<file path="src/rtl/uart_tx_serializer.sv">
// uart_tx_serializer: UART transmitter, LSB-first framing with optional parity
// and 1 / 1.5 / 2 stop bits. One bit time is 2**reductor_width clk cycles.
// Optional feature: define UART_TX_BREAK_EN to add the send_break input and
// the BREAK state (line held low, followed by one bit time of mark).
`timescale 1ns/1ps
module uart_tx_serializer #(
  parameter int word_width     = 8,
  parameter int reductor_width = 4
) (
  input  logic                  clk,
  input  logic                  reset,
  input  logic [word_width-1:0] data_in,
  input  logic                  data_valid,
  output logic                  data_ready,
  input  logic [1:0]            stopbitnum,
  input  logic [2:0]            paritytype,
`ifdef UART_TX_BREAK_EN
  input  logic                  send_break,
`endif
  output logic                  busy,
  output logic [2:0]            tx_state,
  output logic                  TX
);

  localparam int BIT_CYCLES = 2 ** reductor_width;
`ifdef UART_TX_BREAK_EN
  // Counter must also span the minimum break length.
  localparam int CNT_LIMIT  = (word_width + 3) * BIT_CYCLES;
`else
  // Longest timed interval is two stop bits.
  localparam int CNT_LIMIT  = 2 * BIT_CYCLES;
`endif
  localparam int CNT_W      = $clog2(CNT_LIMIT);
  localparam int IDX_W      = (word_width > 1) ? $clog2(word_width) : 1;

  localparam logic [CNT_W-1:0] BIT_LAST     = CNT_W'(BIT_CYCLES - 1);
  localparam logic [CNT_W-1:0] STOP_LAST_15 = CNT_W'(BIT_CYCLES + BIT_CYCLES / 2 - 1);
  localparam logic [CNT_W-1:0] STOP_LAST_2  = CNT_W'(2 * BIT_CYCLES - 1);
  localparam logic [IDX_W-1:0] WORD_LAST    = IDX_W'(word_width - 1);
`ifdef UART_TX_BREAK_EN
  localparam logic [CNT_W-1:0] BREAK_LAST   = CNT_W'(CNT_LIMIT - 1);
`endif

  typedef enum logic [2:0] {
    ST_IDLE   = 3'd0,
    ST_START  = 3'd1,
    ST_DATA   = 3'd2,
    ST_PARITY = 3'd3,
    ST_STOP   = 3'd4
`ifdef UART_TX_BREAK_EN
    , ST_BREAK = 3'd5
`endif
  } state_t;

  state_t                  state_reg, state_next;
  logic [CNT_W-1:0]        cnt_reg, cnt_next;
  logic [IDX_W-1:0]        bit_reg, bit_next;
  logic [IDX_W-1:0]        bit_inc;
  logic [word_width-1:0]   word_reg, word_next;
  logic [1:0]              stop_reg, stop_next;
  logic [2:0]              par_reg, par_next;
  logic                    tx_reg, tx_next;
  logic [CNT_W-1:0]        stop_last;
  logic                    par_en;
  logic                    parity_bit;
`ifdef UART_TX_BREAK_EN
  logic                    mark_reg, mark_next;
`endif

  assign busy     = (state_reg != ST_IDLE);
  assign tx_state = state_reg;
  assign TX       = tx_reg;
  assign bit_inc  = bit_reg + 1'b1;
  assign par_en   = (par_reg >= 3'd1) && (par_reg <= 3'd4);

`ifdef UART_TX_BREAK_EN
  // A pending break request wins over a pending word.
  assign data_ready = (state_reg == ST_IDLE) && !reset && !send_break;
`else
  assign data_ready = (state_reg == ST_IDLE) && !reset;
`endif

  // Last counter value of the stop interval for the latched stop setting.
  always_comb begin
    case (stop_reg)
      2'd1:    stop_last = STOP_LAST_15;
      2'd2:    stop_last = STOP_LAST_2;
      default: stop_last = BIT_LAST;
    endcase
  end

  // Parity bit value for the latched word and parity type.
  always_comb begin
    case (par_reg)
      3'd1:    parity_bit = ~^word_reg;
      3'd2:    parity_bit = ^word_reg;
      3'd3:    parity_bit = 1'b0;
      3'd4:    parity_bit = 1'b1;
      default: parity_bit = 1'b0;
    endcase
  end

  // Next-state logic; tx_next is the line level for the coming cycle.
  always_comb begin
    state_next = state_reg;
    cnt_next   = cnt_reg + 1'b1;
    bit_next   = bit_reg;
    word_next  = word_reg;
    stop_next  = stop_reg;
    par_next   = par_reg;
    tx_next    = tx_reg;
`ifdef UART_TX_BREAK_EN
    mark_next  = mark_reg;
`endif
    case (state_reg)
      ST_IDLE: begin
        cnt_next = '0;
        bit_next = '0;
        tx_next  = 1'b1;
`ifdef UART_TX_BREAK_EN
        if (send_break) begin
          state_next = ST_BREAK;
          mark_next  = 1'b0;
          tx_next    = 1'b0;
        end else
`endif
        if (data_valid) begin
          state_next = ST_START;
          word_next  = data_in;
          stop_next  = stopbitnum;
          par_next   = paritytype;
          tx_next    = 1'b0;
        end
      end
      ST_START: begin
        tx_next = 1'b0;
        if (cnt_reg == BIT_LAST) begin
          state_next = ST_DATA;
          cnt_next   = '0;
          bit_next   = '0;
          tx_next    = word_reg[0];
        end
      end
      ST_DATA: begin
        if (cnt_reg == BIT_LAST) begin
          cnt_next = '0;
          if (bit_reg == WORD_LAST) begin
            bit_next = '0;
            if (par_en) begin
              state_next = ST_PARITY;
              tx_next    = parity_bit;
            end else begin
              state_next = ST_STOP;
              tx_next    = 1'b1;
            end
          end else begin
            bit_next = bit_inc;
            tx_next  = word_reg[bit_inc];
          end
        end
      end
      ST_PARITY: begin
        if (cnt_reg == BIT_LAST) begin
          state_next = ST_STOP;
          cnt_next   = '0;
          tx_next    = 1'b1;
        end
      end
      ST_STOP: begin
        tx_next = 1'b1;
        if (cnt_reg == stop_last) begin
          state_next = ST_IDLE;
          cnt_next   = '0;
        end
      end
`ifdef UART_TX_BREAK_EN
      ST_BREAK: begin
        if (!mark_reg) begin
          tx_next = 1'b0;
          if (cnt_reg >= BREAK_LAST) begin
            if (send_break) begin
              cnt_next = cnt_reg;
            end else begin
              mark_next = 1'b1;
              cnt_next  = '0;
              tx_next   = 1'b1;
            end
          end
        end else begin
          tx_next = 1'b1;
          if (cnt_reg == BIT_LAST) begin
            state_next = ST_IDLE;
            cnt_next   = '0;
            mark_next  = 1'b0;
          end
        end
      end
`endif
      default: begin
        state_next = ST_IDLE;
        cnt_next   = '0;
        tx_next    = 1'b1;
      end
    endcase
  end

  // State, counters, latched frame settings and the registered line output.
  always_ff @(posedge clk) begin
    if (reset) begin
      state_reg <= ST_IDLE;
      cnt_reg   <= '0;
      bit_reg   <= '0;
      word_reg  <= '0;
      stop_reg  <= '0;
      par_reg   <= '0;
      tx_reg    <= 1'b1;
`ifdef UART_TX_BREAK_EN
      mark_reg  <= 1'b0;
`endif
    end else begin
      state_reg <= state_next;
      cnt_reg   <= cnt_next;
      bit_reg   <= bit_next;
      word_reg  <= word_next;
      stop_reg  <= stop_next;
      par_reg   <= par_next;
      tx_reg    <= tx_next;
`ifdef UART_TX_BREAK_EN
      mark_reg  <= mark_next;
`endif
    end
  end

endmodule

</file>
<file path="config.mk">
export PLATFORM = asap7
export DESIGN_NAME = uart_tx_serializer
export DESIGN_NICKNAME = d
export VERILOG_FILES = /design/src/rtl/uart_tx_serializer.sv
export SDC_FILE = /design/constraint.sdc
export NUM_CORES = 1
export LEC_CHECK = 0
export BUFFER_PORTS_ARGS = -buffer_cell BUFx4_ASAP7_75t_R
export CAP_MARGIN = 10
export CELL_PAD_IN_SITES_DETAIL_PLACEMENT = 0
export CELL_PAD_IN_SITES_GLOBAL_PLACEMENT = 2
export CORE_MARGIN = 0.75
export CORE_UTILIZATION = 38
export CORNER = BC
export DETAILED_ROUTE_END_ITERATION = 10
export PLACE_DENSITY = 0.86
export SLEW_MARGIN = 20
export SYNTH_ARGS = -nofsm -noshare
export SYNTH_HDL_FRONTEND = slang
export SYNTH_SLANG_ARGS = --single-unit
export TNS_END_PERCENT = 50
</file>
<file path="constraint.sdc">
# times in ps, capacitances in fF
create_clock -name clk -period 260 [get_ports clk]
set_input_delay 13 -clock clk [delete_from_list [all_inputs] [get_ports clk]]
set_output_delay 13 -clock clk [all_outputs]
set_load 1 [all_outputs]
</file>
<file path="asap7_excerpts/config.mk">
# Some lines of asap7/config.mk
# The design's config.mk overrides what is set with ?=.
export DONT_USE_CELLS          = *x1p*_ASAP7* *xp*_ASAP7*
export DONT_USE_CELLS          += SDF* ICG*
export PLACE_DENSITY ?= 0.60
export MIN_ROUTING_LAYER       ?= M2
export MIN_CLK_ROUTING_LAYER   ?= M4
export MAX_ROUTING_LAYER       ?= M7
</file>
<file path="asap7_excerpts/tech.lef">
# Some lines of asap7/lef/asap7_tech_1x_201209.lef
LAYER M2
  TYPE ROUTING ;
  DIRECTION HORIZONTAL ;
  WIDTH 0.018 ;
  PITCH 0.045 0.036 ;
END M2
LAYER M3
  TYPE ROUTING ;
  DIRECTION VERTICAL ;
  PITCH 0.036 ;
  WIDTH 0.018 ;
END M3
LAYER M4
  TYPE ROUTING ;
  DIRECTION HORIZONTAL ;
  PITCH 0.048 ;
  WIDTH 0.024 ;
END M4
LAYER M5
  TYPE ROUTING ;
  DIRECTION VERTICAL ;
  PITCH 0.048 ;
  WIDTH 0.024 ;
END M5
LAYER M6
  TYPE ROUTING ;
  DIRECTION HORIZONTAL ;
  PITCH 0.064 ;
  WIDTH 0.032 ;
END M6
LAYER M7
  TYPE ROUTING ;
  DIRECTION VERTICAL ;
  PITCH 0.064 ;
  WIDTH 0.032 ;
  TYPE ROUTING ;
  DIRECTION VERTICAL ;
END M7
# Some lines of asap7/lef/asap7sc7p5t_28_R_1x_220121a.lef
SITE asap7sc7p5t
  CLASS CORE ;
  SIZE 0.054 BY 0.270 ;
END asap7sc7p5t
</file>
<file path="asap7_excerpts/setRC.tcl">
# Some lines of asap7/setRC.tcl
# kohm/um and fF/um, for estimates until the routed wires are extracted.
set_layer_rc -layer M2 -resistance 4.62311E-02 -capacitance 1.84542E-01
set_layer_rc -layer M3 -resistance 3.63251E-02 -capacitance 1.53955E-01
set_layer_rc -layer M4 -resistance 2.03083E-02 -capacitance 1.89434E-01
set_layer_rc -layer M5 -resistance 1.93005E-02 -capacitance 1.71593E-01
set_layer_rc -layer M6 -resistance 1.18619E-02 -capacitance 1.76146E-01
set_layer_rc -layer M7 -resistance 1.25311E-02 -capacitance 1.47030E-01
set_wire_rc -signal -resistance 3.23151E-02 -capacitance 1.73323E-01
set_wire_rc -clock -resistance 5.13971E-02 -capacitance 1.44549E-01
</file>
<file path="asap7_excerpts/cells.lib">
/* Parts of the Liberty data used for synthesis and timing (excerpt, values as in the source).
   Cells: for some kinds of gate, the type with the most instances after synthesis of run 1. Some
   cells of the worst setup path after layout of run 1 are included. Some of that path's arcs have
   their delay table, in full. All files have the units and conditions of the first. Everything else
   is left out. */
/* asap7/lib/NLDM/asap7sc7p5t_AO_RVT_FF_nldm_211120.lib.gz */
library (asap7sc7p5t_AO_RVT_FF_nldm_211120) {
  delay_model : table_lookup;
  capacitive_load_unit (1,ff);
  leakage_power_unit : "1pW";
  time_unit : "1ps";
  voltage_unit : "1V";
  input_threshold_pct_fall : 50;
  input_threshold_pct_rise : 50;
  nom_temperature : 0;
  nom_voltage : 0.77;
  output_threshold_pct_fall : 50;
  output_threshold_pct_rise : 50;
  slew_lower_threshold_pct_fall : 10;
  slew_lower_threshold_pct_rise : 10;
  slew_upper_threshold_pct_fall : 90;
  slew_upper_threshold_pct_rise : 90;
  operating_conditions (PVT_0P77V_0C) {
    process : 1;
    temperature : 0;
    voltage : 0.77;
  }
  cell (AO21x1_ASAP7_75t_R) {
    area : 0.08748;
    leakage_power () {
      value : 82.0151;
    }
    pin (Y) {
      direction : output;
      function : "(A1 * A2) + (B)";
    }
    pin (A1) {
      direction : input;
      capacitance : 0.620008;
    }
    pin (A2) {
      direction : input;
      capacitance : 0.634173;
    }
    pin (B) {
      direction : input;
      capacitance : 0.634463;
    }
  }
}
/* asap7/lib/NLDM/asap7sc7p5t_INVBUF_RVT_FF_nldm_220122.lib.gz */
library (asap7sc7p5t_INVBUF_RVT_FF_nldm_211120) {
  lu_table_template (delay_template_7x7_x1) {
    variable_1 : input_net_transition;
    variable_2 : total_output_net_capacitance;
  }
  cell (BUFx4_ASAP7_75t_R) {
    area : 0.10206;
    pin (Y) {
      direction : output;
      function : "A";
      timing () {
        related_pin : "A";
        timing_sense : positive_unate;
        timing_type : combinational;
        cell_rise (delay_template_7x7_x1) {
          index_1 ("5, 10, 20, 40, 80, 160, 320");
          index_2 ("2.88, 5.76, 11.52, 23.04, 46.08, 92.16, 184.32");
          values ( \
            "17.9418, 20.6091, 25.1072, 33.219, 48.7811, 79.6383, 141.174", \
            "19.4929, 22.2241, 26.7628, 34.855, 50.4022, 81.2992, 142.764", \
            "22.6094, 25.2545, 29.7397, 37.8495, 53.421, 84.278, 145.832", \
            "27.7883, 30.476, 35.002, 43.107, 58.6292, 89.4103, 150.934", \
            "34.7753, 37.6131, 42.2646, 50.5174, 65.9695, 96.7845, 158.318", \
            "43.6238, 46.7362, 51.6279, 59.911, 75.4447, 106.239, 167.872", \
            "54.4614, 57.9455, 63.2893, 71.9323, 87.4687, 118.128, 179.494" \
          );
        }
      }
    }
    pin (A) {
      direction : input;
      capacitance : 0.581966;
    }
  }
  cell (INVx1_ASAP7_75t_R) {
    area : 0.04374;
    leakage_power () {
      value : 32.6162;
    }
    pin (Y) {
      direction : output;
      function : "!A";
    }
    pin (A) {
      direction : input;
      capacitance : 0.683716;
    }
  }
}
/* asap7/lib/NLDM/asap7sc7p5t_OA_RVT_FF_nldm_211120.lib.gz */
library (asap7sc7p5t_OA_RVT_FF_nldm_211120) {
  cell (OA211x2_ASAP7_75t_R) {
    area : 0.11664;
    leakage_power () {
      value : 109.87;
    }
    pin (Y) {
      direction : output;
      function : "(A1 * B * C) + (A2 * B * C)";
    }
    pin (A1) {
      direction : input;
      capacitance : 0.541166;
    }
    pin (A2) {
      direction : input;
      capacitance : 0.570419;
    }
    pin (B) {
      direction : input;
      capacitance : 0.437017;
    }
    pin (C) {
      direction : input;
      capacitance : 0.447261;
    }
  }
}
/* asap7/lib/NLDM/asap7sc7p5t_SIMPLE_RVT_FF_nldm_211120.lib.gz */
library (asap7sc7p5t_SIMPLE_RVT_FF_nldm_250407) {
  lu_table_template (delay_template_7x7) {
    variable_1 : input_net_transition;
    variable_2 : total_output_net_capacitance;
  }
  cell (AND2x2_ASAP7_75t_R) {
    area : 0.08748;
    pin (Y) {
      direction : output;
      function : "(A * B)";
      timing () {
        related_pin : "B";
        timing_sense : positive_unate;
        timing_type : combinational;
        cell_rise (delay_template_7x7) {
          index_1 ("5, 10, 20, 40, 80, 160, 320");
          index_2 ("1.44, 2.88, 5.76, 11.52, 23.04, 46.08, 92.16");
          values ( \
            "14.5526, 17.064, 21.3821, 29.3052, 44.6323, 75.0805, 135.871", \
            "16.0074, 18.5079, 22.8394, 30.7643, 46.0984, 76.553, 137.348", \
            "18.674, 21.1732, 25.5252, 33.439, 48.7714, 79.2408, 140.036", \
            "22.2, 24.7497, 29.1523, 37.1895, 52.5519, 83.0027, 143.811", \
            "26.787, 29.3834, 33.8191, 41.8233, 57.2419, 87.7866, 148.593", \
            "32.2677, 35.0826, 39.6322, 47.6557, 62.9111, 93.4601, 154.605", \
            "38.3376, 41.5458, 46.4652, 54.6509, 69.957, 100.328, 161.188" \
          );
        }
      }
    }
    pin (A) {
      direction : input;
      capacitance : 0.565527;
    }
    pin (B) {
      direction : input;
      capacitance : 0.577011;
    }
  }
  cell (NAND2x1_ASAP7_75t_R) {
    area : 0.08748;
    cell_leakage_power : 73.0228;
    leakage_power () {
      value : 73.0228;
    }
    pin (Y) {
      direction : output;
      function : "(!A) + (!B)";
    }
    pin (A) {
      direction : input;
      capacitance : 1.07898;
    }
    pin (B) {
      direction : input;
      capacitance : 1.08055;
    }
  }
}
/* asap7/lib/NLDM/asap7sc7p5t_SEQ_RVT_FF_nldm_220123.lib */
library (asap7sc7p5t_SEQ_RVT_FF_nldm_220123) {
  lu_table_template (delay_template_7x7) {
    variable_1 : input_net_transition;
    variable_2 : total_output_net_capacitance;
  }
  cell (DFFHQNx1_ASAP7_75t_R) {
    area : 0.2916;
    leakage_power () {
      value : 150.698;
    }
    pin (QN) {
      direction : output;
      function : "IQN";
      timing () {
        related_pin : "CLK";
        timing_sense : non_unate;
        timing_type : rising_edge;
        cell_rise (delay_template_7x7) {
          index_1 ("5, 10, 20, 40, 80, 160, 320");
          index_2 ("0.72, 1.44, 2.88, 5.76, 11.52, 23.04, 46.08");
          values ( \
            "33.7549, 37.0862, 42.5329, 51.6495, 67.6078, 98.0141, 158.312", \
            "35.3278, 38.6193, 44.0722, 53.2093, 69.1807, 99.5755, 159.863", \
            "37.8917, 41.225, 46.6707, 55.7888, 71.7458, 102.15, 162.447", \
            "41.5975, 44.9369, 50.3807, 59.4977, 75.4545, 105.863, 166.15", \
            "46.4214, 49.7606, 55.2055, 64.3239, 80.2705, 110.691, 170.977", \
            "52.6827, 56.0193, 61.4665, 70.5944, 86.5556, 116.977, 177.287", \
            "60.1412, 63.481, 68.9239, 78.0464, 94.0076, 124.42, 184.711" \
          );
        }
      }
    }
    pin (CLK) {
      direction : input;
      capacitance : 0.52201;
    }
    pin (D) {
      direction : input;
      capacitance : 0.62135;
    }
    ff (IQN,IQNN) {
      clocked_on : "CLK";
      next_state : "!D";
    }
  }
}
</file>
* Use of the excerpt's cells after synthesis of run 1
** Cells by type
- DFFHQNx1 :: number 25, area 7.290 sq um
- OA211x2 :: number 22, area 2.566 sq um
- INVx1 :: number 18, area 0.787 sq um
- NAND2x1 :: number 13, area 1.137 sq um
- AO21x1 :: number 10, area 0.875 sq um
- AND2x2 :: number 8, area 0.700 sq um
- other types (28) :: number 69, area 8.209 sq um
- total :: number 165, area 21.564 sq um

* Cell delays on the worst setup path of the routed design of run 1
Extracted parasitics: loads include the wires, and delays are computed at the effective capacitance, not at the whole load.
** Launch
- Path type :: reg2out
- Clock arrival at the launching flip-flop :: 38.1 ps
** Arcs
- DFFHQNx1 :: pins CLK -> QN, transitions rise -> rise, wire delay to the input 0.0 ps, input slew 34.6 ps, load 9.69 fF, arc delay 68.6 ps
- AND3x1 :: pins C -> Y, transitions rise -> rise, wire delay to the input 1.7 ps, input slew 67.7 ps, load 8.63 fF, arc delay 45.2 ps
- AND2x2 :: pins B -> Y, transitions rise -> rise, wire delay to the input 0.6 ps, input slew 57.7 ps, load 0.61 fF, arc delay 22.8 ps
- BUFx4 :: pins A -> Y, transitions rise -> rise, wire delay to the input 0.0 ps, input slew 8.2 ps, load 1.18 fF, arc delay 17.3 ps
** End of the path
- Arrival :: 194.4 ps
- Data required time :: 247.0 ps
- Path slack :: 52.6 ps

==> impl_metrics.csv, run 1 <==
group,metric,value,unit
setup_path,cp-startpoint,"tx_state[1]$_SDFFE_PP0P_",
logic_synthesis,synth.yosys.warnings,1,
cells_and_area,final_layout_size_suffix_gt1_frac,0.503,
die,die-area,81.6,um2
min_path,min_path_type,"input port to flop",
cells_and_area,ff_latch_area,7.29,um2
sta,drv_slew,0,
cells_and_area,final_area,25.8,um2
placement,dpl-instance-area,24.5,um2
sta,layout_min_cycle_time,207,ps
logic_synthesis,synth_nets,181,
setup_path,worst_r2r_path_depth,4,
setup_path,r2r-end,"tx_state[0]$_SDFFE_PP0P_",
cells_and_area,n_fill_cell,290,
global_route,grt_pass1_vias,1490,
clock_tree,cts_root_buf,"BUFx2",
die,die_h,9.03,um
setup_path,arrival,194,ps
sta,max-slew-margin-rel,0.640,
cells_and_area,antenna_cells,0,
logic_synthesis,yosysMostFrequentCell,"DFFHQNx1",
setup_path,path_class,"flop to primary output",
sta,rsz0062_at_grt,"no",
setup_path,r2r-start,"tx_state[1]$_SDFFE_PP0P_",
setup_path,endpoint,"data_ready",
clock_tree,path_clk_slew,39,ps
die,ioPinCount,22,
logic_synthesis,synthDominantCellAreaShare,0.338,
logic_synthesis,yosys-top-cells-count,"DFFHQNx1 (25), OA211x2 (22), INVx1 (18)",
sta,fin_crit_sh,0.798,
cells_and_area,final_cells,249,
logic_synthesis,synth_area_leaders,"DFFHQNx1 (34%), OA211x2 (12%), XNOR2x2 (6.7%)",
power,power.density,27600,nW/um2
sta,hold_violations,0,
run,drv_cap,0,
logic_synthesis,netlist_instances,165,
power,comb_power_share,0.538,
clock_tree,clock_path_buffers,2,
setup_path,endpoint_kind,"primary output",
power,internal_power,0.463,mW
logic_synthesis,syn_area,21.6,um2
global_route,grt_max_degree,27,
setup_path,cp_max_fo,10,
logic_synthesis,yosysSeqAreaShare,0.338,
detailed_routing,routed_wl,366,um
detailed_routing,drt_pre_antenna_iters,3,
sta,finClkSkew,4.90,ps
cells_and_area,largest_reg_flops,8,
setup_path,cp-start-kind,"flop",
detailed_routing,routedWlPerCell,1.47,um
die,design.core.area,54.7,um2
logic_synthesis,postSynth.asyncResetShare,0,
outcome,outcome,"finished clean",
clock_tree,ctsResizeCount,0,
placement,dp.cells,232,
detailed_routing,drc,0,
detailed_routing,drt_iter0_markers,10,
logic_synthesis,synth_cell_types,34,
clock_tree,cts_buffers,3,
sta,fin_setup_tns,0,ps
clock_tree,cts_sinks,25,
global_route,grt_overflow,0,
logic_synthesis,synth_top_area_cell,"DFFHQNx1",
cells_and_area,nets,212,
placement,place_ws,61.6,ps
logic_synthesis,avgSynthCellArea,0.131,um2
die,start_util,0.394,
placement,dpl.hpwl,277,um
logic_synthesis,synth_ff_type,"DFFHQNx1",
sta,max_freq,4820,MHz
die,core.rowCount,27,
placement,io_buffers,21,
setup_path,critical_path.cell_chain,"AND3x1 -> AND2x2 -> BUFx4",
power,p_sw,0.249,mW
detailed_routing,ant_nets,0,
global_route,grt.total_usage,0.0617,
setup_path,critPathSlowestCell,"DFFHQNx1",
logic_synthesis,ys_ff_latch,25,
power,switching_share,0.350,
power,p_clk_frac,0.102,
global_route,grt_first_pass_wirelength,641,um
power,p_leak,15.8,nW
sta,worstMarginPinSlew,115,ps
setup_path,rrSetupSlack,61,ps
placement,gp_congestion,0.556,
power,share_seq_of_total_power,0.360,
cells_and_area,multi_input_area,12.5,um2
sta,hold-worst-slack,6.20,ps
power,ir_worst_vdd,5730,uV
sta,setup_viol,0,
cells_and_area,area_delta_synth_final,19.7,%
clock_tree,htreeDepth,1,
clock_tree,clkLatencyLatePin,40,ps
sta,setup_slack,52.6,ps
detailed_routing,via_per_inst,6.22,
die,die_w,9.03,um
setup_path,required,247,ps
setup_path,critical-path-max-stage-delay,69,ps
clock_tree,cts_tree,"built",
detailed_routing,vias,1549,
worst max-delay path, delay by kind of cell, from the launching register on:
kind / cells / cell delay, ps
buf+inv: 1 / 17
flops: 1 / 69
simple gates: 2 / 68
through the flow:
stage,power [mW],util
after floorplan,0.601,-
after global placement,0.640,0.448
after detailed placement,0.642,0.448
after CTS,0.715,0.472
after global routing,0.740,0.472
final,0.712,0.472
power by group through the flow:
stage	Sequential (mW)	Combinational, mW	Clock [mW]
global placement	0.261	0.378	0
finish	0.256	0.383	0.0728
detailed placement	0.262	0.380	0
global route	0.259	0.403	0.0770
floorplan	0.248	0.354	0
CTS	0.256	0.385	0.0733
area by class of cell:
| type | count | area share |
|---|---|---|
| timing repair buffer | 36 | 0.127 |
| inverter | 19 | 0.0345 |
| clock buffer | 3 | 0.00847 |
| sequential | 25 | 0.282 |
| tap | 54 | 0.0610 |
| clock inverter | 1 | 0.00452 |
| multi-input combinational | 111 | 0.482 |
layout by cell type (no fill, tap or decap), types with 2 or more instances in the layout:
cell type  synthesis  layout
BUFx3              1       2
AO211x2            2       2
AOI21x1            2       2
OA21x2             5       5
AND2x2             8       8
OAI21x1            3       3
DFFHQNx1          25      25
OR4x1              2       2
NOR2x1             5       5
AND4x1             3       3
OR3x1              3       3
XNOR2x2            9       9
BUFx4              0      21
AO21x1            10      10
BUFx2              6      16
INVx1             18      18
AO32x1             2       2
AND3x1             8       8
OR2x2              3       3
NAND2x1           13      13
OA211x2           22      22
metal layers:
| layer | track usage | routed length, um | up-vias |
|---|---|---|---|
| M2 | 0.152 | 168 | 840 |
| M7 | 0 | 0 | - |
| M5 | 0.0137 | 7 | 0 |
| M1 | - | - | 640 |
| M6 | 0 | 0 | 0 |
| M4 | 0.0203 | 23 | 7 |
| M3 | 0.114 | 166 | 62 |
logic make-up after synthesis:
logic type / share of synthesized area
DFF: 0.338
and+or+nand+nor: 0.207
buffers and inverters: 0.0845
AOI/OAI and AO/OA: 0.288
xor gates and xnor gates: 0.0825
repair_timing:
action | 4_1_cts | 5_1_grt
setup endpoints to repair | 0 | 0
hold buffers | 13 | 0
setup buffers | 0 | 0
hold endpoints to repair | 13 | 0
worst min-delay path by stage:
stage / startpoint / to / slack [ps] / depth (start not counted)
2_1_floorplan: paritytype[0] / par_reg[0]$_SDFFE_PP0P_ / 24 / 1
3_3_place_gp: data_in[1] / word_reg[1]$_SDFFE_PP0P_ / 41 / 2
3_5_place_dp: data_in[1] / word_reg[1]$_SDFFE_PP0P_ / 41 / 2
4_1_cts: stopbitnum[1] / stop_reg[1]$_SDFFE_PP0P_ / 6 / 3
5_1_grt: stopbitnum[1] / stop_reg[1]$_SDFFE_PP0P_ / 5 / 3
6_report: data_in[7] / word_reg[7]$_SDFFE_PP0P_ / 6 / 3
(Power assumes the default switching activity.)
==> run 2: changes to the inputs <==
==> constraint.sdc (replaced) <==
# times in ps, capacitances in fF
create_clock -name clk -period 210 [get_ports clk]
set_input_delay 10.5 -clock clk [delete_from_list [all_inputs] [get_ports clk]]
set_output_delay 10.5 -clock clk [all_outputs]
set_load 1 [all_outputs]
==> run 2 against run 1 <==
Net effect:
- hold slack gained 0.88 ps
- critical path depth rose by 1
- via count grew 0.58%
- highest routed layer unchanged
- critical path type unchanged
- first-iteration DRC count rose to 3.9 times the previous value
- sequential share of layout area is 0.59 points lower
- die area unchanged
==> impl_metrics.csv, run 2 (synthesis results as in run 1) <==
group,metric,value,unit
min_path,hold_end,"word_reg[5]$_SDFFE_PP0P_",
detailed_routing,drc,0,
outcome,outcome,"finished clean",
global_route,grt.total_usage,0.0622,
setup_path,cp_max_fo,11,
clock_tree,cts_sinks,25,
setup_path,r2r-end,"tx_state[1]$_SDFFE_PP0P_",
setup_path,endpoint_kind,"primary output",
cells_and_area,final_cells,254,
min_path,min_path_type,"input port to flop",
detailed_routing,via_per_inst,6.13,
sta,fin_setup_tns,0,ps
placement,io_buffers,21,
placement,dp.cells,237,
global_route,grt_pass1_vias,1482,
die,die_w,9.03,um
min_path,hold_depth,3,
global_route,grt_overflow,0,
cells_and_area,final_layout_size_suffix_gt1_frac,0.515,
setup_path,cp-start-kind,"flop",
sta,fin_crit_sh,0.928,
placement,place_ws,16.7,ps
min_path,hold_path.startpoint,"data_in[5]",
clock_tree,ctsResizeCount,0,
power,p_total,0.912,mW
power,power.density,34600,nW/um2
setup_path,worst_r2r_path_depth,5,
sta,worstMarginPinSlew,116,ps
sta,finClkSkew,3.13,ps
setup_path,path_class,"flop to primary output",
cells_and_area,n_fill_cell,299,
die,ioPinCount,22,
detailed_routing,route.m4.wl,20,um
sta,max-slew-margin-rel,0.638,
detailed_routing,drt_pre_antenna_iters,3,
sta,rsz0062_at_grt,"no",
clock_tree,path_clk_slew,33,ps
sta,drv_slew,0,
cells_and_area,area_delta_synth_final,22.2,%
detailed_routing,routed_wl,372,um
detailed_routing,ant_nets,0,
placement,gp_congestion,0.553,
cells_and_area,nets,217,
sta,max_freq,5130,MHz
clock_tree,htreeDepth,1,
cells_and_area,antenna_cells,0,
sta,layout_min_cycle_time,195,ps
clock_tree,cts_setup_buffers,0,
sta,setup_slack,15.2,ps
setup_path,required,200,ps
global_route,grt_first_pass_wirelength,641,um
cells_and_area,final_cell_mix,"DFFHQNx1 (25), OA211x2 (22), BUFx4 (21), INVx1 (18), BUFx2 (16)",
clock_tree,cts_buffers,3,
clock_tree,cts_tree,"built",
cells_and_area,largest_reg_flops,8,
global_route,grt_max_degree,27,
clock_tree,cts_root_buf,"BUFx2",
placement,dpl.hpwl,286,um
setup_path,r2r-start,"tx_state[0]$_SDFFE_PP0P_",
run,drv_cap,0,
die,design.core.area,54.7,um2
clock_tree,clkLatencyLatePin,37,ps
die,die-area,81.6,um2
detailed_routing,routed-wl-m3,175,um
die,start_util,0.394,
setup_path,arrival,184,ps
sta,hold_violations,0,
clock_tree,clock_path_buffers,2,
power,p_leak,16.5,nW
die,die_h,9.03,um
setup_path,rrSetupSlack,21,ps
detailed_routing,wl_m2,171,um
power,ir_worst_vdd,6580,uV
detailed_routing,drt_iter0_markers,39,
cells_and_area,final_common_cell,"DFFHQNx1",
sta,setup_viol,0,
detailed_routing,routedWlPerCell,1.46,um
die,core.rowCount,27,
detailed_routing,vias,1558,
==> run 2: changes by cell type in the layout (fill, tap and decap cells not counted) <==
cell / before / now
BUFx12: 0 / 1
BUFx3: 2 / 7
INVx6: 1 / 0
==> run 2: cell type report <==
| type | count | area (um2) | area share |
|---|---|---|---|
| clock buffers | 4 | 0.452 | 0.0171 |
| inverters | 19 | 0.889 | 0.0337 |
| multi-input cells | 111 | 12.5 | 0.472 |
| flip-flops and latches | 25 | 7.29 | 0.277 |
| well taps | 54 | 1.57 | 0.0597 |
| repair buffers | 41 | 3.70 | 0.140 |
==> run 2: per-layer routing <==
layer  track usage  part of all wire
M7               0                 0
M6               0                 0
M5          0.0131             0.013
M4          0.0193             0.054
M3           0.120              0.47
M2           0.150              0.46
==> run 2: report_power, final <==
group          leakage, nW  internal, mW  total [mW]  switching [mW]
sequential            4.04         0.259       0.315          0.0561
combinational         12.2         0.297       0.487           0.191
clock                0.359        0.0520       0.109          0.0566
total                 16.5         0.608       0.912           0.303
==> run 2: how the worst max path moves through the flow <==
stage / start / end / slack [ps]
after CTS: tx_state[0]$_SDFFE_PP0P_ / busy / 14
final: tx_state[0]$_SDFFE_PP0P_ / busy / 15
after global placement: cnt_reg[0]$_SDFF_PP0_ / tx_state[1]$_SDFFE_PP0P_ / 20
after detailed placement: cnt_reg[0]$_SDFF_PP0_ / tx_state[0]$_SDFFE_PP0P_ / 17
after global routing: tx_state[0]$_SDFFE_PP0P_ / busy / 7
after floorplan: cnt_reg[0]$_SDFF_PP0_ / tx_state[0]$_SDFFE_PP0P_ / 24
==> run 2: what timing repair did <==
item / 4_1_cts / 5_1_grt
hold buffers: 13 / 0
endpoints found under the setup margin: 0 / 0
endpoints found under the hold margin: 13 / 0
==> run 2: worst max-delay path: stages, from the launching register on <==
cell      delay [ps]
DFFHQNx1          64
AND3x1            34
BUFx3             22
INVx1              6
BUFx4             18
==> run 2: stage by stage <==
step / instance area, um2 / utilization / hold WS [ps]
after floorplan: 21.6 / - / 21.6
after global placement: 25.0 / 0.456 / 38.3
after detailed placement: 25.0 / 0.456 / 38.4
after CTS: 26.4 / 0.482 / 6.43
after global routing: 26.4 / 0.482 / 5.77
final: 26.4 / 0.482 / 7.08
==> run 3: changes to the inputs <==
==> constraint.sdc (replaced) <==
# times in ps, capacitances in fF
create_clock -name clk -period 210 [get_ports clk]
set_input_delay 63 -clock clk [delete_from_list [all_inputs] [get_ports clk]]
set_output_delay 63 -clock clk [all_outputs]
set_load 1 [all_outputs]
==> run 3 against run 2 <==
Net effect:
- final cell count decreased by 3.5%
- first-iteration DRC count decreased by 54%
- combinational power increased by 7.6%
- core utilization decreased by 0.59 points
- die area unchanged
- worst setup slack got worse by 12 ps
- count of clock-buffer cells in the layout unchanged
==> impl_metrics.csv, run 3 (synthesis results as in run 1) <==
group,metric,value,unit
outcome,outcome,"finished clean",
setup_path,arrival,144,ps
setup_path,path_class,"flop to primary output",
sta,layout_min_cycle_time,207,ps
detailed_routing,vias,1497,
global_route,grt_max_degree,26,
placement,place_ws,18.3,ps
setup_path,worst_r2r_path_depth,5,
detailed_routing,drt_iter0_markers,18,
setup_path,endpoint_kind,"primary output",
global_route,grt_overflow,0,
global_route,grt.total_usage,0.0621,
min_path,hold_path.startpoint,"data_in[7]",
global_route,grt_first_pass_wirelength,640,um
sta,worstMarginPinSlew,40.5,ps
detailed_routing,drc,0,
setup_path,r2r-start,"cnt_reg[0]$_SDFF_PP0_",
setup_path,cp_max_fo,5,
placement,gp_congestion,0.549,
clock_tree,cts_buffers,3,
setup_path,critical-path-max-stage-delay,48,ps
sta,finClkSkew,3.58,ps
clock_tree,htreeDepth,1,
die,die-area,81.6,um2
setup_path,required,147,ps
power,ir_worst_vdd,6280,uV
global_route,m3_usage,0.116,
cells_and_area,final_layout_size_suffix_gt1_frac,0.508,
detailed_routing,via_per_inst,6.11,
run,drv_cap,0,
placement,io_buffers,21,
sta,hold-worst-slack,48.1,ps
sta,setup_viol,0,
min_path,hold_end,"word_reg[7]$_SDFFE_PP0P_",
cells_and_area,antenna_cells,0,
sta,drv_slew,0,
detailed_routing,ant_nets,0,
sta,fin_crit_sh,0.985,
cells_and_area,nets,208,
clock_tree,cts_sinks,25,
sta,hold_violations,0,
cells_and_area,final_common_cell,"DFFHQNx1",
clock_tree,path_clk_slew,33,ps
setup_path,rrSetupSlack,23,ps
global_route,top_usage_layer,"M2",
clock_tree,clock_path_buffers,2,
cells_and_area,largest_reg_flops,8,
min_path,hold_depth,2,
placement,dpl.hpwl,291,um
die,die_h,9.03,um
setup_path,cp-start-kind,"flop",
sta,max-slew-margin-rel,0.873,
die,die_w,9.03,um
die,start_util,0.394,
power,p_leak,16.7,nW
global_route,grtUsagem4,0.0245,
setup_path,cp_num_buf_inv,1,
cells_and_area,final_util,0.476,
power,power.density,36000,nW/um2
detailed_routing,routed_wl,380,um
clock_tree,clkLatencyLatePin,38,ps
global_route,grt_pass1_vias,1470,
sta,setup_slack,3.11,ps
detailed_routing,routedWlPerCell,1.55,um
global_route,grtUsagem2,0.150,
clock_tree,cts_root_buf,"BUFx2",
cells_and_area,final_cell_mix,"DFFHQNx1 (24), OA211x2 (22), BUFx4 (20), INVx1 (17), NAND2x1 (13)",
die,core.rowCount,27,
min_path,min_path_type,"input port to flop",
sta,rsz0062_at_grt,"yes",
clock_tree,cts_tree,"built",
sta,max_freq,4830,MHz
detailed_routing,drt_pre_antenna_iters,2,
setup_path,critical_path.cell_chain,"AND3x4 -> AND2x4 -> BUFx4",
setup_path,cp_top_family,"flip-flops",
setup_path,r2r-end,"tx_state[0]$_SDFFE_PP0P_",
die,ioPinCount,22,
die,design.core.area,54.7,um2
cells_and_area,area_delta_synth_final,20.8,%
setup_path,critPathSlowestCell,"DFFHQNx2",
## run 3: area by class of cell
| type | instances | area, um2 |
|---|---|---|
| multi-input combinational | 111 | 12.6 |
| inverter | 19 | 0.904 |
| timing repair buffer | 32 | 3.18 |
| sequential | 25 | 7.30 |
| fill | 293 | 28.7 |
| tap | 54 | 1.57 |
| clock buffer | 4 | 0.452 |
## run 3: routing by layer
| metal | vias up | wire [um] | part of all wire |
|---|---|---|---|
| M7 | - | 0 | 0 |
| M6 | 0 | 0 | 0 |
| M5 | 0 | 4 | 0.011 |
| M4 | 7 | 31 | 0.082 |
| M3 | 67 | 174 | 0.46 |
| M2 | 792 | 169 | 0.44 |
| M1 | 631 | - | - |
## run 3: metrics by stage
stage / setup TNS [ps] / instance area [um2] / power (mW) / std cells
CTS: 0 / 26.0 / 0.939 / 246
floorplan: 0 / 21.6 / 0.745 / 165
global route: -0.472 / 26.0 / 0.971 / 245
global placement: 0 / 25.2 / 0.809 / 239
detailed placement: 0 / 25.2 / 0.812 / 239
finish: 0 / 26.0 / 0.938 / 245
## run 3: worst register-to-register path, stage delays in order (launching register included)
cell and delay (ps):
DFFHQNx1 53, OR4x2 43, OR2x2 22, AO221x2 30
AO211x2 18, OA211x2 24
## run 3: power by group
group,switching (mW),internal (mW),total (mW)
clock network,0.0578,0.0522,0.110
registers,0.0437,0.260,0.304
logic,0.209,0.315,0.524
## run 3: worst max path at each step
stage,from,endpoint,cells after the start
after detailed placement,cnt_reg[0]$_SDFF_PP0_,tx_state[1]$_SDFFE_PP0P_,5
after global placement,cnt_reg[0]$_SDFF_PP0_,tx_state[1]$_SDFFE_PP0P_,5
after floorplan,cnt_reg[0]$_SDFF_PP0_,tx_state[0]$_SDFFE_PP0P_,5
after CTS,tx_state[0]$_SDFFE_PP0P_,busy,4
after global routing,tx_state[0]$_SDFFE_PP0P_,data_ready,3
final,tx_state[0]$_SDFFE_PP0P_,data_ready,3
## run 3: what timing repair did
| action | in CTS | in global routing |
|---|---|---|
| pin swaps | 0 | 0 |
| hold endpoints to repair | 0 | 0 |
| gates resized for setup | 3 | 3 |
| setup buffers | 3 | 0 |
| hold buffers | 0 | 0 |
| setup endpoints to repair | 2 | 3 |
